==> src/rtl/button_event_decoder.sv <==
// Turns a debounced button level into press/release/short/long/repeat event pulses plus a wrapping press count.
// Auto-repeat in the LONG state is built only when BUTTON_AUTO_REPEAT_EN is defined.
module button_event_decoder #(
   parameter int LONG_CYCLES   = 50000000,
   parameter int REPEAT_CYCLES = 10000000,
   parameter int CNT_WIDTH     = 27
) (
   input  logic       clk,
   input  logic       reset_n,
   input  logic       debounced,
   output logic       press_pulse,
   output logic       release_pulse,
   output logic       short_press,
   output logic       long_press,
   output logic       repeat_pulse,
   output logic       held,
   output logic [7:0] press_count
);

   typedef enum logic [1:0] {
      IDLE    = 2'b00,
      PRESSED = 2'b01,
      LONG    = 2'b10
   } state_t;

   localparam int CNT_MAX = (LONG_CYCLES > REPEAT_CYCLES) ? LONG_CYCLES : REPEAT_CYCLES;
   localparam logic [CNT_WIDTH-1:0] LONG_LAST = CNT_WIDTH'(LONG_CYCLES - 1);

   if ((LONG_CYCLES < 2) || (REPEAT_CYCLES < 1) || ($clog2(CNT_MAX) > CNT_WIDTH)) begin : g_bad_params
      $error("button_event_decoder: illegal LONG_CYCLES/REPEAT_CYCLES/CNT_WIDTH combination");
   end

   state_t               state_r;
   state_t               state_nxt_s;
   logic [CNT_WIDTH-1:0] hold_cnt_r;
   logic [CNT_WIDTH-1:0] hold_cnt_nxt_s;
   logic                 press_nxt_s;
   logic                 release_nxt_s;
   logic                 short_nxt_s;
   logic                 long_nxt_s;
   logic                 press_r;
   logic                 release_r;
   logic                 short_r;
   logic                 long_r;
   logic                 held_r;
   logic [7:0]           press_count_r;

   // State and hold counter registers
   always_ff @(posedge clk or negedge reset_n) begin
      if (!reset_n) begin
         state_r    <= IDLE;
         hold_cnt_r <= {CNT_WIDTH{1'b0}};
      end else begin
         state_r    <= state_nxt_s;
         hold_cnt_r <= hold_cnt_nxt_s;
      end
   end

   // Next-state logic; release is tested before the long threshold so it wins a tie
   always_comb begin
      state_nxt_s    = IDLE;
      hold_cnt_nxt_s = hold_cnt_r;
      case (state_r)
         IDLE: begin
            if (debounced) begin
               state_nxt_s    = PRESSED;
               hold_cnt_nxt_s = {CNT_WIDTH{1'b0}};
            end else begin
               state_nxt_s    = IDLE;
            end
         end
         PRESSED: begin
            if (!debounced) begin
               state_nxt_s    = IDLE;
            end else if (hold_cnt_r == LONG_LAST) begin
               state_nxt_s    = LONG;
            end else begin
               state_nxt_s    = PRESSED;
               hold_cnt_nxt_s = hold_cnt_r + {{(CNT_WIDTH-1){1'b0}}, 1'b1};
            end
         end
         LONG: begin
            state_nxt_s = debounced ? LONG : IDLE;
         end
         default: begin
            state_nxt_s = IDLE;
         end
      endcase
   end

   // Next values of the event pulses
   always_comb begin
      press_nxt_s   = (state_r == IDLE) && debounced;
      release_nxt_s = ((state_r == PRESSED) || (state_r == LONG)) && !debounced;
      short_nxt_s   = (state_r == PRESSED) && !debounced;
      long_nxt_s    = (state_r == PRESSED) && debounced && (hold_cnt_r == LONG_LAST);
   end

   // Registered outputs
   always_ff @(posedge clk or negedge reset_n) begin
      if (!reset_n) begin
         press_r       <= 1'b0;
         release_r     <= 1'b0;
         short_r       <= 1'b0;
         long_r        <= 1'b0;
         held_r        <= 1'b0;
         press_count_r <= 8'd0;
      end else begin
         press_r       <= press_nxt_s;
         release_r     <= release_nxt_s;
         short_r       <= short_nxt_s;
         long_r        <= long_nxt_s;
         held_r        <= (state_nxt_s != IDLE);
         press_count_r <= press_nxt_s ? (press_count_r + 8'd1) : press_count_r;
      end
   end

`ifdef BUTTON_AUTO_REPEAT_EN
   localparam logic [CNT_WIDTH-1:0] REPEAT_LAST = CNT_WIDTH'(REPEAT_CYCLES - 1);

   logic [CNT_WIDTH-1:0] rpt_cnt_r;
   logic [CNT_WIDTH-1:0] rpt_cnt_nxt_s;
   logic                 repeat_nxt_s;
   logic                 repeat_r;

   // Repeat counter restarts on entry to LONG and on every repeat pulse
   always_comb begin
      repeat_nxt_s  = (state_r == LONG) && debounced && (rpt_cnt_r == REPEAT_LAST);
      rpt_cnt_nxt_s = rpt_cnt_r;
      case (state_r)
         PRESSED: rpt_cnt_nxt_s = long_nxt_s ? {CNT_WIDTH{1'b0}} : rpt_cnt_r;
         LONG: begin
            if (!debounced) begin
               rpt_cnt_nxt_s = rpt_cnt_r;
            end else if (repeat_nxt_s) begin
               rpt_cnt_nxt_s = {CNT_WIDTH{1'b0}};
            end else begin
               rpt_cnt_nxt_s = rpt_cnt_r + {{(CNT_WIDTH-1){1'b0}}, 1'b1};
            end
         end
         default: rpt_cnt_nxt_s = rpt_cnt_r;
      endcase
   end

   // Repeat counter and pulse registers
   always_ff @(posedge clk or negedge reset_n) begin
      if (!reset_n) begin
         rpt_cnt_r <= {CNT_WIDTH{1'b0}};
         repeat_r  <= 1'b0;
      end else begin
         rpt_cnt_r <= rpt_cnt_nxt_s;
         repeat_r  <= repeat_nxt_s;
      end
   end

   assign repeat_pulse = repeat_r;
`else
   assign repeat_pulse = 1'b0;
`endif

   assign press_pulse   = press_r;
   assign release_pulse = release_r;
   assign short_press   = short_r;
   assign long_press    = long_r;
   assign held          = held_r;
   assign press_count   = press_count_r;

endmodule

==> config.mk <==
export PLATFORM = ihp-sg13g2
export DESIGN_NAME = button_event_decoder
export DESIGN_NICKNAME = d
export VERILOG_FILES = /design/src/rtl/button_event_decoder.sv
export SDC_FILE = /design/constraint.sdc
export NUM_CORES = 1
export LEC_CHECK = 0
export BUFFER_PORTS_ARGS = -buffer_cell sg13g2_buf_2
export CAP_MARGIN = 20
export CORE_MARGIN = 25
export CORE_UTILIZATION = 43
export CTS_BUF_LIST = sg13g2_buf_16
export CTS_CLUSTER_SIZE = 4
export DETAILED_ROUTE_END_ITERATION = 12
export HOLD_SLACK_MARGIN = 0.05
export PLACE_DENSITY = 0.72
export RECOVER_POWER = 100
export SLEW_MARGIN = 40
export SYNTH_ARGS = -nofsm -noshare
export SYNTH_HDL_FRONTEND = slang
export SYNTH_SLANG_ARGS = --single-unit
==> constraint.sdc <==
create_clock -name clk -period 2.3 [get_ports clk]
set_input_delay 0.575 -clock clk [delete_from_list [all_inputs] [get_ports clk]]
set_output_delay 0.575 -clock clk [all_outputs]
set_load 0.01 [all_outputs]
Yosys cells after proc, flatten, opt, wreduce, memory -nomap -nowiden. Cells that the tools add are included.

Reductions and logical operators: 11. Multiplexer cells: 9. Add/subtract/negate cells: 2. Equal/unequal tests: 6.

Operators with widths (count): two-way mux 27 bit (3); one-hot mux 27 bit (2 select lines) (1); adder 27 x 1 -> 27 bit, second input constant (1); equality test 27 x 26 -> 1 bit, second input constant (1); adder 8 x 1 -> 8 bit, second input constant (1); two-way mux 2 bit (3); inequality test 2 bit, second input constant (3); one-hot mux 2 bit (3 select lines) (1); logical AND 1 bit (5); AND reduction 4 bit (1); nonzero test 2 bit (2); equality test 2 x 1 -> 1 bit, second input constant (1); equality test 2 bit, second input constant (1); zero test 2 bit (1); zero test 1 bit (1); logical OR 1 bit (1); two-way mux 1 bit (1).

Bits of input ports: 3. Logic and storage cells: 36. Register bits after elaboration: 42.

Depth between registers and ports, before layout. Gate-level depths: netlist (run 1).

Depth after elaboration: 5. Mapped depth: 7.

Worst setup path after synthesis (run 1). Ideal clock, no wire load.

Kind: input to register. Start point: in debounced. End point: reg press_count_r[7] (netlist: press_count[7]). Cell stages on the path: 6. Data arrival time: 1350 ps. Library setup time: 123 ps. Path slack: 827 ps. Path through: nand2b_1 > buf_1 > nor3_1 > and3_1 > nand3_1 > xnor2_1.

Longest elaborated chain between the ends: 1.

RTL lines: start: declaration (line 10) `input logic debounced,`; logical AND 1 bit (line 93) `press_nxt_s = (state_r == IDLE) && debounced;`; end signal: assignment (line 114) `press_count_r <= press_nxt_s ? (press_count_r + 8'd1) : press_count_r;`; end: declaration (line 46) `logic [7:0] press_count_r;`.

No other way between the ends. A chain may end at the register's enable or synchronous reset.

Worst setup path after layout (run 1).
Start point: in debounced. End point: reg hold_cnt_r[19].

Longest elaborated chain between the ends: 2. Elaborated cells on any way between the ends: 3.

RTL lines: inequality test 2 bit (no source line); AND reduction 4 bit (no source line) *; end signal: assignment (line 52) `hold_cnt_r <= {CNT_WIDTH{1'b0}};`; end signal: assignment (line 55) `hold_cnt_r <= hold_cnt_nxt_s;`; end: declaration (line 35) `logic [CNT_WIDTH-1:0] hold_cnt_r;`.

Mark *: on every way between the ends. The rest lies on a longest branch, timed or not.

==> reports/qor.txt, run 1 <==
share of cells above drive strength 1 - 0.0370
RSZ-0062 raised after global routing - false
vias in the first global route - 1,556
post-synth top area share - 0.556
first-pass GRT wire length - 9.45 mm
Worst path slowest cell - nor4_1
H-tree levels - 3
die area - 20,400 um2
CP Launch Type - primary input
critical path class - in2reg
sequential share of the synthesized area - 0.556
Tapcells - 0
root buf cell - buf_16
core area - 8360 um2
P_int - 0.00170 W
P_leak - 278 nW
io pins - 17
Inserted Clock Buffers - 9
Detailed Place HPWL - 4.05 mm
fin cells - 243
Fmax - 579 MHz
die width - 143 um
routed vias/inst - 6.03
CTS tree - built
Slowest Stage Delay on Critical Path - 0.30 ns
reg2reg setup slack - 0.82 ns
critical-path maximum fanout - 8
largest cells by area after synthesis - dfrbpq_1, xor2_1, nor2_1, nand4_1, xnor2_1
number of iterations in the first detailed-routing pass - 4
fin crit period - 1.73 ns
initial core utilization - 0.443
initial antenna violation count - 0
Max clock buf depth - 2
Synth area leader - dfrbpq_1
Core Util, Final - 0.515
Sw Ratio - 0.160
CP Cell Sequence - buf_1 > nand2b_1 > nor4_1 > buf_1 > nand2_1 > or3_1 > a21oi_1
max-fanout violation count - 0
Post-Synthesis Cells - 204
Clk pwr share - 0.396
antenna-violating nets left - 0
later-pin clock latency in the skew report - 0.16 ns
final hold vios - 0
Top FF cell, synth - dfrbpq_1
number of port buffers - 15
gr usage total - 0.0423
setup TNS - 0 ns
status - finished clean
Warnings, synthesis - 1
Antenna Cells - 0
Die H - 143 um
HP Class - reg2reg
total gr overflow - 0
Remaining DRCs - 0
Sink Count - 42
Vias - 1,465
Syn Nets - 207
Slew headroom - 0.890
sequential power share - 0.550
hold buffer count at CTS - 0
routability cong. - 0.508
Routed WL per cell - 22.7 um
worst vdd ir - 4.40 mV
drt first-iter violations - 79
largest net degree at the start of global routing - 9
Resized cells post-CTS - 0
Syn Area/Cell - 18.2 um2
Worst EP required - 2.33 ns
most used cell, CP - buf_1
Power Density - 472 nW/um2
Final setup viols - 0
element type at the critical path end - flop
Final Max Slew Viols - 0
Clock Pin Slew Worst Setup and Hold Paths - 0.02 ns
CP arrival - 1.76 ns
Tcrit/Tclk final - 0.751
switching pwr - 0.000326 W
final setup skew - 0.00321 ns
Cell variety after synth - 25
measured slew at the worst slew-check pin - 0.277 ns
register bit count reported by yosys - 42
std cell rows - 24
WL final - 5.52 mm
NumNets Final - 242
Cell Area, Synth - 3700 um2
maxcap violations - 0
part of the power in combinational logic - 0.054
Layout area overhead - 16.2%
placed cells - 228
Setup Fix Bufs, Post-CTS - 0
## metrics by stage
stage / worst slack [ns] / cell area (um2) / power [W] / hold slack, ns
2_1_floorplan: 0.827 / 3700 / 0.00118 / 0.265
3_3_place_gp: 0.566 / 3900 / 0.00125 / 0.276
3_5_place_dp: 0.534 / 3900 / 0.00125 / 0.271
4_1_cts: 0.702 / 4340 / 0.00207 / 0.280
5_1_grt: 0.451 / 4300 / 0.00210 / 0.292
6_report: 0.573 / 4300 / 0.00203 / 0.273
## cell usage in the layout (no fill, tap or decap)
master | netlist | final
tielo | 1 | 1
nand3_1 | 11 | 11
a21oi_1 | 8 | 8
buf_16 | 0 | 9
and3_1 | 5 | 5
dfrbpq_1 | 42 | 42
nor2b_1 | 4 | 4
a22oi_1 | 1 | 1
o21ai_1 | 8 | 8
nor4_1 | 2 | 3
mux2_1 | 4 | 4
xor2_1 | 15 | 15
nand2b_1 | 4 | 4
and2_1 | 7 | 7
nor3_1 | 5 | 5
or4_1 | 3 | 3
buf_1 | 7 | 34
and4_1 | 4 | 4
xnor2_1 | 8 | 8
nor2_1 | 27 | 27
nand2_1 | 12 | 12
or3_1 | 4 | 4
inv_1 | 4 | 10
nand4_1 | 14 | 14
## power by group through the flow
stage          Sequential, W  Combinational [W]  Clock [W]
4_1_cts              0.00112           0.000126   0.000821
3_3_place_gp         0.00112           0.000123          0
2_1_floorplan        0.00113          0.0000506          0
5_1_grt              0.00113           0.000125   0.000850
3_5_place_dp         0.00113           0.000126          0
6_report             0.00112           0.000110   0.000804
## registers in the layout, indices dropped and copies added (netlist names)
| name | cells |
|---|---|
| hold_cnt_r | 27 |
| press_count | 8 |
| state_r | 2 |
| held | 1 |
| long_press | 1 |
| press_pulse | 1 |
| release_pulse | 1 |
| short_press | 1 |
## cells by family (layout without fill, tap and decap cells)
logic type	count (synthesis)	after routing	share of synthesized area
buf+inv	14	53	0.0269
xor+xnor	23	23	0.0902
compound gates	17	17	0.0421
other cells	1	1	0.00196
flops	42	42	0.556
simple gates	103	103	0.264
mux	4	4	0.0196
## synthesized netlist by cell type, drive strengths merged (5+ instances only)
library cell,number
xor2,15
nand3,11
a21oi,8
xnor2,8
nand4,14
and3,5
nand2,12
buf,10
nor3,5
and2,7
o21ai,8
dfrbpq,42
nor2,27
## worst paths after layout
check / end / startpoint / cells past startpoint
max: hold_cnt_r[19] / debounced / 7
min: press_count[7] / press_count[7] / 1
max reg2reg: hold_cnt_r[19] / hold_cnt_r[5] / 6
min reg2reg: press_count[7] / press_count[7] / 1
max in group asynchronous: hold_cnt_r[19] / reset_n / 3
min in group asynchronous: hold_cnt_r[2] / reset_n / 1
## worst max-delay path, delay by kind of cell
family,cells,cell delay (ns)
compound gates,1,0.07
simple gates,4,0.81
buf+inv,2,0.30
## layout make-up
cell class              count  area, um2
flip-flops and latches     42       2060
multi-input cells         147       1530
inverters                   4       21.8
fillers                   469       4060
clock buffers               9        408
repair buffers             34        247
clock inverters             6       32.7
tie cells                   1       7.26
## routing by layer
metal	vias up	wire length [um]	track usage
Metal1	814	-	-
Metal5	-	20	0
Metal3	13	2370	0.0640
Metal2	636	3060	0.111
Metal4	2	63	0
(Power assumes the default switching activity.)
==> run 2, diff against run 1 <==
--- a/config.mk
+++ b/config.mk
@@ -5,6 +5,7 @@
 export SDC_FILE = /design/constraint.sdc
 export NUM_CORES = 1
 export LEC_CHECK = 0
+export ABC_AREA = 1
 export BUFFER_PORTS_ARGS = -buffer_cell sg13g2_buf_2
 export CAP_MARGIN = 20
 export CORE_MARGIN = 25
==> constraint.sdc (replaced) <==
create_clock -name clk -period 1.6 [get_ports clk]
set_input_delay 0.4 -clock clk [delete_from_list [all_inputs] [get_ports clk]]
set_output_delay 0.4 -clock clk [all_outputs]
set_load 0.01 [all_outputs]
==> reports/qor.txt, run 2 <==
status - finished clean
NumNets Final - 257 (+6.2%)
Clk pwr share - 0.396 (about the same)
gr usage total - 0.0412 (-0.00110)
routed vias/inst - 5.80 (-3.8%)
H-tree levels - 3 (unchanged)
most frequent cells in the layout - dfrbpq_1, nand2_1, inv_1
die area - 20,000 um2 (-2.1%)
Clock Pin Slew Worst Setup and Hold Paths - 0.02 ns (about the same)
Fmax - 703 MHz
Min Hold Slack - 0.274 ns (+0.00125 ns)
measured slew at the worst slew-check pin - 0.249 ns (-0.0279 ns)
Remaining DRCs - 0 (unchanged)
Max clock buf depth - 2 (unchanged)
Syn Nets - 222 (+7.2%)
commonest non-fill, non-tap cell in the layout - dfrbpq_1
post-synth top area share - 0.574 (+0.0186)
Warnings, synthesis - 1 (unchanged)
Setup Fix Bufs, Post-CTS - 0 (unchanged)
final setup skew - 0.00169 ns (-0.00152 ns)
storage element area - 2060 um2 (unchanged)
CP arrival - 1.47 ns (-0.29 ns)
Cell variety after synth - 27 (+8.0%)
share of cells above drive strength 1 - 0.0814 (+0.0444)
largest net degree at the start of global routing - 9 (unchanged)
Final Max Slew Viols - 0 (unchanged)
critical-path maximum fanout - 6 (-2)
worst vdd ir - 5.33 mV (+21%)
Antenna Cells - 0 (unchanged)
CP startpoint - debounced
maxcap violations - 0 (unchanged)
Sw Ratio - 0.162 (+0.00206)
register bit count reported by yosys - 42 (unchanged)
Die H - 141 um (-1.1%)
die width - 141 um (-1.1%)
initial antenna violation count - 0 (unchanged)
Critical R2R Launch - hold_cnt_r[13]
Core Util, Final - 0.531 (+0.0162)
RSZ-0062 raised after global routing - false
HP Class - reg2reg
number of fill cells - 431 (-8.1%)
initial core utilization - 0.454 (+0.0114)
number of iterations in the first detailed-routing pass - 4 (unchanged)
P_int - 0.00246 W (+44%)
Worst Hold Endpoint - press_count[7]
setup TNS - 0 ns (unchanged)
reg2reg setup slack - 0.25 ns (-0.57 ns)
count leader, synth - dfrbpq_1
vias in the first global route - 1,535 (-1.3%)
most frequent cells after synthesis - dfrbpq_1, nand2_1, nor2_1
Slew headroom - 0.901 (+0.0111)
Cell Area, Synth - 3580 um2 (-3.2%)
total gr overflow - 0 (unchanged)
CTS tree - built
critical path class - in2reg
Vias - 1,497 (+2.2%)
switching pwr - 0.000476 W (+46%)
element type at the critical path end - flop
Resized cells post-CTS - 0 (unchanged)
CP Cell Sequence - buf_2 > inv_1 > nor2_1 > inv_1 > nor2_2 > inv_2 > nor2_2 > nand2_1 > nor2b_2 > nand2_2 > nor2b_2 > nand3_1 > xnor2_1
P_leak - 256 nW (-8.0%)
max reg flops - 27 (unchanged)
antenna-violating nets left - 0 (unchanged)
Detailed Place HPWL - 4.19 mm (+3.7%)
root buf cell - buf_16
hold path startpoint - press_count[7]
Worst path slowest cell - nand3_1
largest cells by area after synthesis - dfrbpq_1, nand2_1, nor2_1, a21oi_1, nor3_1
later-pin clock latency in the skew report - 0.16 ns (about the same)
Layout area overhead - 16.8%
fin crit period - 1.42 ns
io pins - 17 (unchanged)
hold path depth - 1 (unchanged)
Top reg by flops - hold_cnt_r
delay-heaviest family, CP - simple AND/OR/NAND/NOR gates
part of the power in combinational logic - 0.062 (+0.008)
core area - 7890 um2 (-5.7%)
max-fanout violation count - 0 (unchanged)
Tcrit/Tclk final - 0.890
fin cells - 258 (+6.2%)
placed cells - 243 (+6.6%)
Sink Count - 42 (unchanged)
first-pass GRT wire length - 9.07 mm (-4.0%)
Slowest Stage Delay on Critical Path - 0.11 ns (-0.19 ns)
reg2reg end - hold_cnt_r[4]
hold buffer count at CTS - 0 (unchanged)
Post-Synthesis Cells - 219 (+7.4%)
Final setup viols - 0 (unchanged)
Inserted Clock Buffers - 9 (unchanged)
sequential share of the synthesized area - 0.574 (+0.0186)
Crit path buffers/inverters - 4 (+2)
final hold vios - 0 (unchanged)
Tapcells - 0 (unchanged)
Top FF cell, synth - dfrbpq_1
drt first-iter violations - 93 (+18%)
sequential power share - 0.542 (-0.008)
routability cong. - 0.504 (-0.83%)
Power Density - 701 nW/um2 (+48%)
Reg2Reg Depth - 11 (+5)
area taken by multi-input logic gates - 1340 um2 (-13%)
std cell rows - 23 (-4.2%)
Worst EP required - 1.64 ns (-0.69 ns)
WL final - 5.42 mm (-1.8%)
Syn Area/Cell - 16.4 um2 (-9.9%)
CP Launch Type - primary input
number of port buffers - 15 (unchanged)
Routed WL per cell - 21.0 um (-7.5%)
Synth area leader - dfrbpq_1
-- run 2: how the worst max path moves through the flow --
stage / depth (start not counted) / end
2_1_floorplan: 12 / press_count[7]
3_3_place_gp: 13 / press_count[7]
3_5_place_dp: 13 / press_count[7]
4_1_cts: 8 / hold_cnt_r[23]
5_1_grt: 8 / hold_cnt_r[23]
6_report: 13 / press_count[7]
-- run 2: cell families (layout without fill, tap and decap cells) --
logic type | count (synthesis) | in the layout | share of synthesized area
DFF | 42 | 42 | 0.574
xor gates and xnor gates | 8 | 8 | 0.0324
buffers and inverters | 29 | 68 | 0.0481
and+or+nand+nor | 111 | 111 | 0.269
AOI/OAI and AO/OA | 28 | 28 | 0.0744
other | 1 | 1 | 0.00203
-- run 2: layer usage --
| metal | vias up | share of wire | wire length (um) | GRT usage |
|---|---|---|---|---|
| Metal5 | - | 0 | 0 | 0 |
| Metal4 | 0 | 0.022 | 117 | 0 |
| Metal3 | 26 | 0.44 | 2400 | 0.0657 |
| Metal2 | 660 | 0.53 | 2900 | 0.104 |
| Metal1 | 811 | - | - | - |
-- run 2: through the flow --
| stage | total power (W) | setup WS, ns | cell area, um2 |
|---|---|---|---|
| after floorplan | 0.00170 | 0.252 | 3580 |
| after global placement | 0.00180 | 0.136 | 3780 |
| after detailed placement | 0.00181 | 0.0882 | 3780 |
| after CTS | 0.00298 | 0.218 | 4220 |
| after global routing | 0.00302 | 0.0413 | 4190 |
| final | 0.00293 | 0.177 | 4190 |
-- run 2: power by group through the flow --
stage          Combinational [W]  Sequential, W  Clock (W)
4_1_cts                 0.000207        0.00160    0.00118
6_report                0.000181        0.00159    0.00116
5_1_grt                 0.000203        0.00160    0.00122
3_3_place_gp            0.000201        0.00160          0
3_5_place_dp            0.000206        0.00160          0
2_1_floorplan          0.0000888        0.00161          0
-- run 2: cell type report --
type                            count  area share
Sequential cell                    42       0.492
Multi-Input combinational cell    147       0.319
Clock buffer                        9      0.0975
Timing Repair Buffer               28      0.0490
Inverter                           25      0.0334
Clock inverter                      6     0.00780
Tie cell                            1     0.00173
==> run 3, diff against run 2 <==
--- a/config.mk
+++ b/config.mk
@@ -14,7 +14,7 @@
 export CTS_CLUSTER_SIZE = 4
 export DETAILED_ROUTE_END_ITERATION = 12
 export HOLD_SLACK_MARGIN = 0.05
-export PLACE_DENSITY = 0.72
+export PLACE_DENSITY = 0.67
 export RECOVER_POWER = 100
 export SLEW_MARGIN = 40
 export SYNTH_ARGS = -nofsm -noshare
==> reports/qor.txt, run 3 (synthesis gave the netlist of run 2 again) <==
Crit path buffers/inverters - 1 (-3)
hold path startpoint - press_count[7]
Worst EP required - 1.63 ns (about the same)
storage element area - 2060 um2 (unchanged)
NumNets Final - 261 (+1.6%)
Reg2Reg Depth - 7 (-4)
critical path class - reg2reg
Tapcells - 0 (unchanged)
WL final - 5.32 mm (-1.8%)
antenna-violating nets left - 0 (unchanged)
WL Metal3 - 2.51 mm (+4.4%)
Metal4 wire length - 19 um (-84%)
later-pin clock latency in the skew report - 0.16 ns (about the same)
commonest non-fill, non-tap cell in the layout - dfrbpq_1
Slew headroom - 0.881 (-0.0201)
Inserted Clock Buffers - 9 (unchanged)
status - finished clean
CP Depth - 7 (-6)
Setup Fix Bufs, Post-CTS - 0 (unchanged)
Clock Pin Slew Worst Setup and Hold Paths - 0.02 ns (about the same)
area taken by multi-input logic gates - 1320 um2 (-1.1%)
Slowest Stage Delay on Critical Path - 0.28 ns (+0.17 ns)
maxcap violations - 0 (unchanged)
hold buffer count at CTS - 0 (unchanged)
Critical R2R Launch - hold_cnt_r[8]
root buf cell - buf_16
initial core utilization - 0.454 (unchanged)
max-fanout violation count - 0 (unchanged)
reg2reg end - hold_cnt_r[19]
max reg flops - 27 (unchanged)
Metal2 wire length - 2.79 mm (-3.6%)
initial antenna violation count - 0 (unchanged)
Max clock buf depth - 2 (unchanged)
core area - 7890 um2 (unchanged)
CP startpoint - hold_cnt_r[8]
Vias - 1,474 (-1.5%)
Antenna Cells - 0 (unchanged)
Layout area overhead - 17.2%
Resized cells post-CTS - 0 (unchanged)
critical path endpoint - hold_cnt_r[19]
largest net degree at the start of global routing - 9 (unchanged)
CTS tree - built
std cell rows - 23 (unchanged)
CP Launch Type - flop
io pins - 17 (unchanged)
Detailed Place HPWL - 4.06 mm (-3.1%)
delay-heaviest family, CP - simple AND/OR/NAND/NOR gates
Routed WL per cell - 20.3 um (-3.3%)
HP Class - reg2reg
hold path depth - 1 (unchanged)
die area - 20,000 um2 (unchanged)
H-tree levels - 3 (unchanged)
drt first-iter violations - 75 (-19%)
total gr overflow - 0 (unchanged)
final hold vios - 0 (unchanged)
most used cell, CP - nor3_1
Worst path slowest cell - nor3_1
critical-path maximum fanout - 8 (+2)
worst vdd ir - 6.26 mV (+17%)
fin crit period - 1.42 ns (+0.00127 ns)
Sink Count - 42 (unchanged)
first-pass GRT wire length - 8.81 mm (-2.9%)
gr usage total - 0.0404 (-0.000863)
routability cong. - 0.498 (-1.1%)
reg2reg setup slack - 0.18 ns (-0.07 ns)
Final setup viols - 0 (unchanged)
final setup skew - 0.00179 ns (+0.0000981 ns)
number of fill cells - 446 (+3.5%)
number of iterations in the first detailed-routing pass - 4 (unchanged)
Final Max Slew Viols - 0 (unchanged)
die width - 141 um (unchanged)
share of cells above drive strength 1 - 0.0687 (-0.0127)
total power - 0.00293 W (-0.25%)
P_leak - 253 nW (-1.3%)
vias in the first global route - 1,549 (+0.91%)
most frequent cells in the layout - dfrbpq_1, buf_1, inv_1, nand2_1, nor2_1
measured slew at the worst slew-check pin - 0.299 ns (+0.0503 ns)
RSZ-0062 raised after global routing - false
routed vias/inst - 5.63 (-3.0%)
number of port buffers - 15 (unchanged)
Tcrit/Tclk final - 0.890 (about the same)
CP Cell Sequence - nand2_1 > nor3_1 > nand4_1 > buf_1 > nor3_1 > nand3_1 > a21oi_1
CP arrival - 1.46 ns (about the same)
Remaining DRCs - 0 (unchanged)
Fmax - 702 MHz (about the same)
Power Density - 697 nW/um2 (-0.55%)
setup TNS - 0 ns (unchanged)
Die H - 141 um (unchanged)
element type at the critical path end - flop
Top reg by flops - hold_cnt_r
Core Util, Final - 0.532 (+0.00161)
==> run 3: changes by cell type in the layout (fill, tap and decap cells not counted), sizes merged <==
cell and delta:
buf +4
==> run 3: layer usage <==
layer,part of all wire,track usage,vias up
Metal5,0,0,-
Metal4,0.0036,0,0
Metal3,0.47,0.0694,10
Metal2,0.52,0.0948,643
Metal1,-,-,821
==> run 3: worst min-delay path by stage <==
| stage | endpoint | slack, ns |
|---|---|---|
| finish | press_count[7] | 0.27 |
| global route | press_count[7] | 0.29 |
| CTS | press_count[7] | 0.28 |
| detailed placement | press_count[7] | 0.27 |
| global placement | press_count[7] | 0.27 |
| floorplan | hold_cnt_r[15] | 0.27 |
==> run 3: stage by stage <==
stage | hold WS, ns | setup WS, ns | area, um2 | instances
6_report | 0.273 | 0.175 | 4200 | 262
5_1_grt | 0.294 | 0.0216 | 4200 | 262
4_1_cts | 0.278 | 0.247 | 4260 | 262
3_5_place_dp | 0.272 | 0.124 | 3820 | 247
3_3_place_gp | 0.272 | 0.168 | 3820 | 247
2_1_floorplan | 0.270 | 0.252 | 3580 | 219
==> run 3: power breakdown <==
part / internal, W / switching [W] / total [W]
Sequential: 0.00154 / 0.0000436 / 0.00159
Combinational: 0.0000860 / 0.0000935 / 0.000180
Clock: 0.000827 / 0.000331 / 0.00116
==> run 3: final cells by class <==
cell class / count / area share
clock inverters: 6 / 0.00778
inverters: 25 / 0.0328
tie cells: 1 / 0.00173
flip-flops and latches: 42 / 0.490
repair buffers: 32 / 0.0557
clock buffers: 9 / 0.0972
multi-input cells: 147 / 0.315
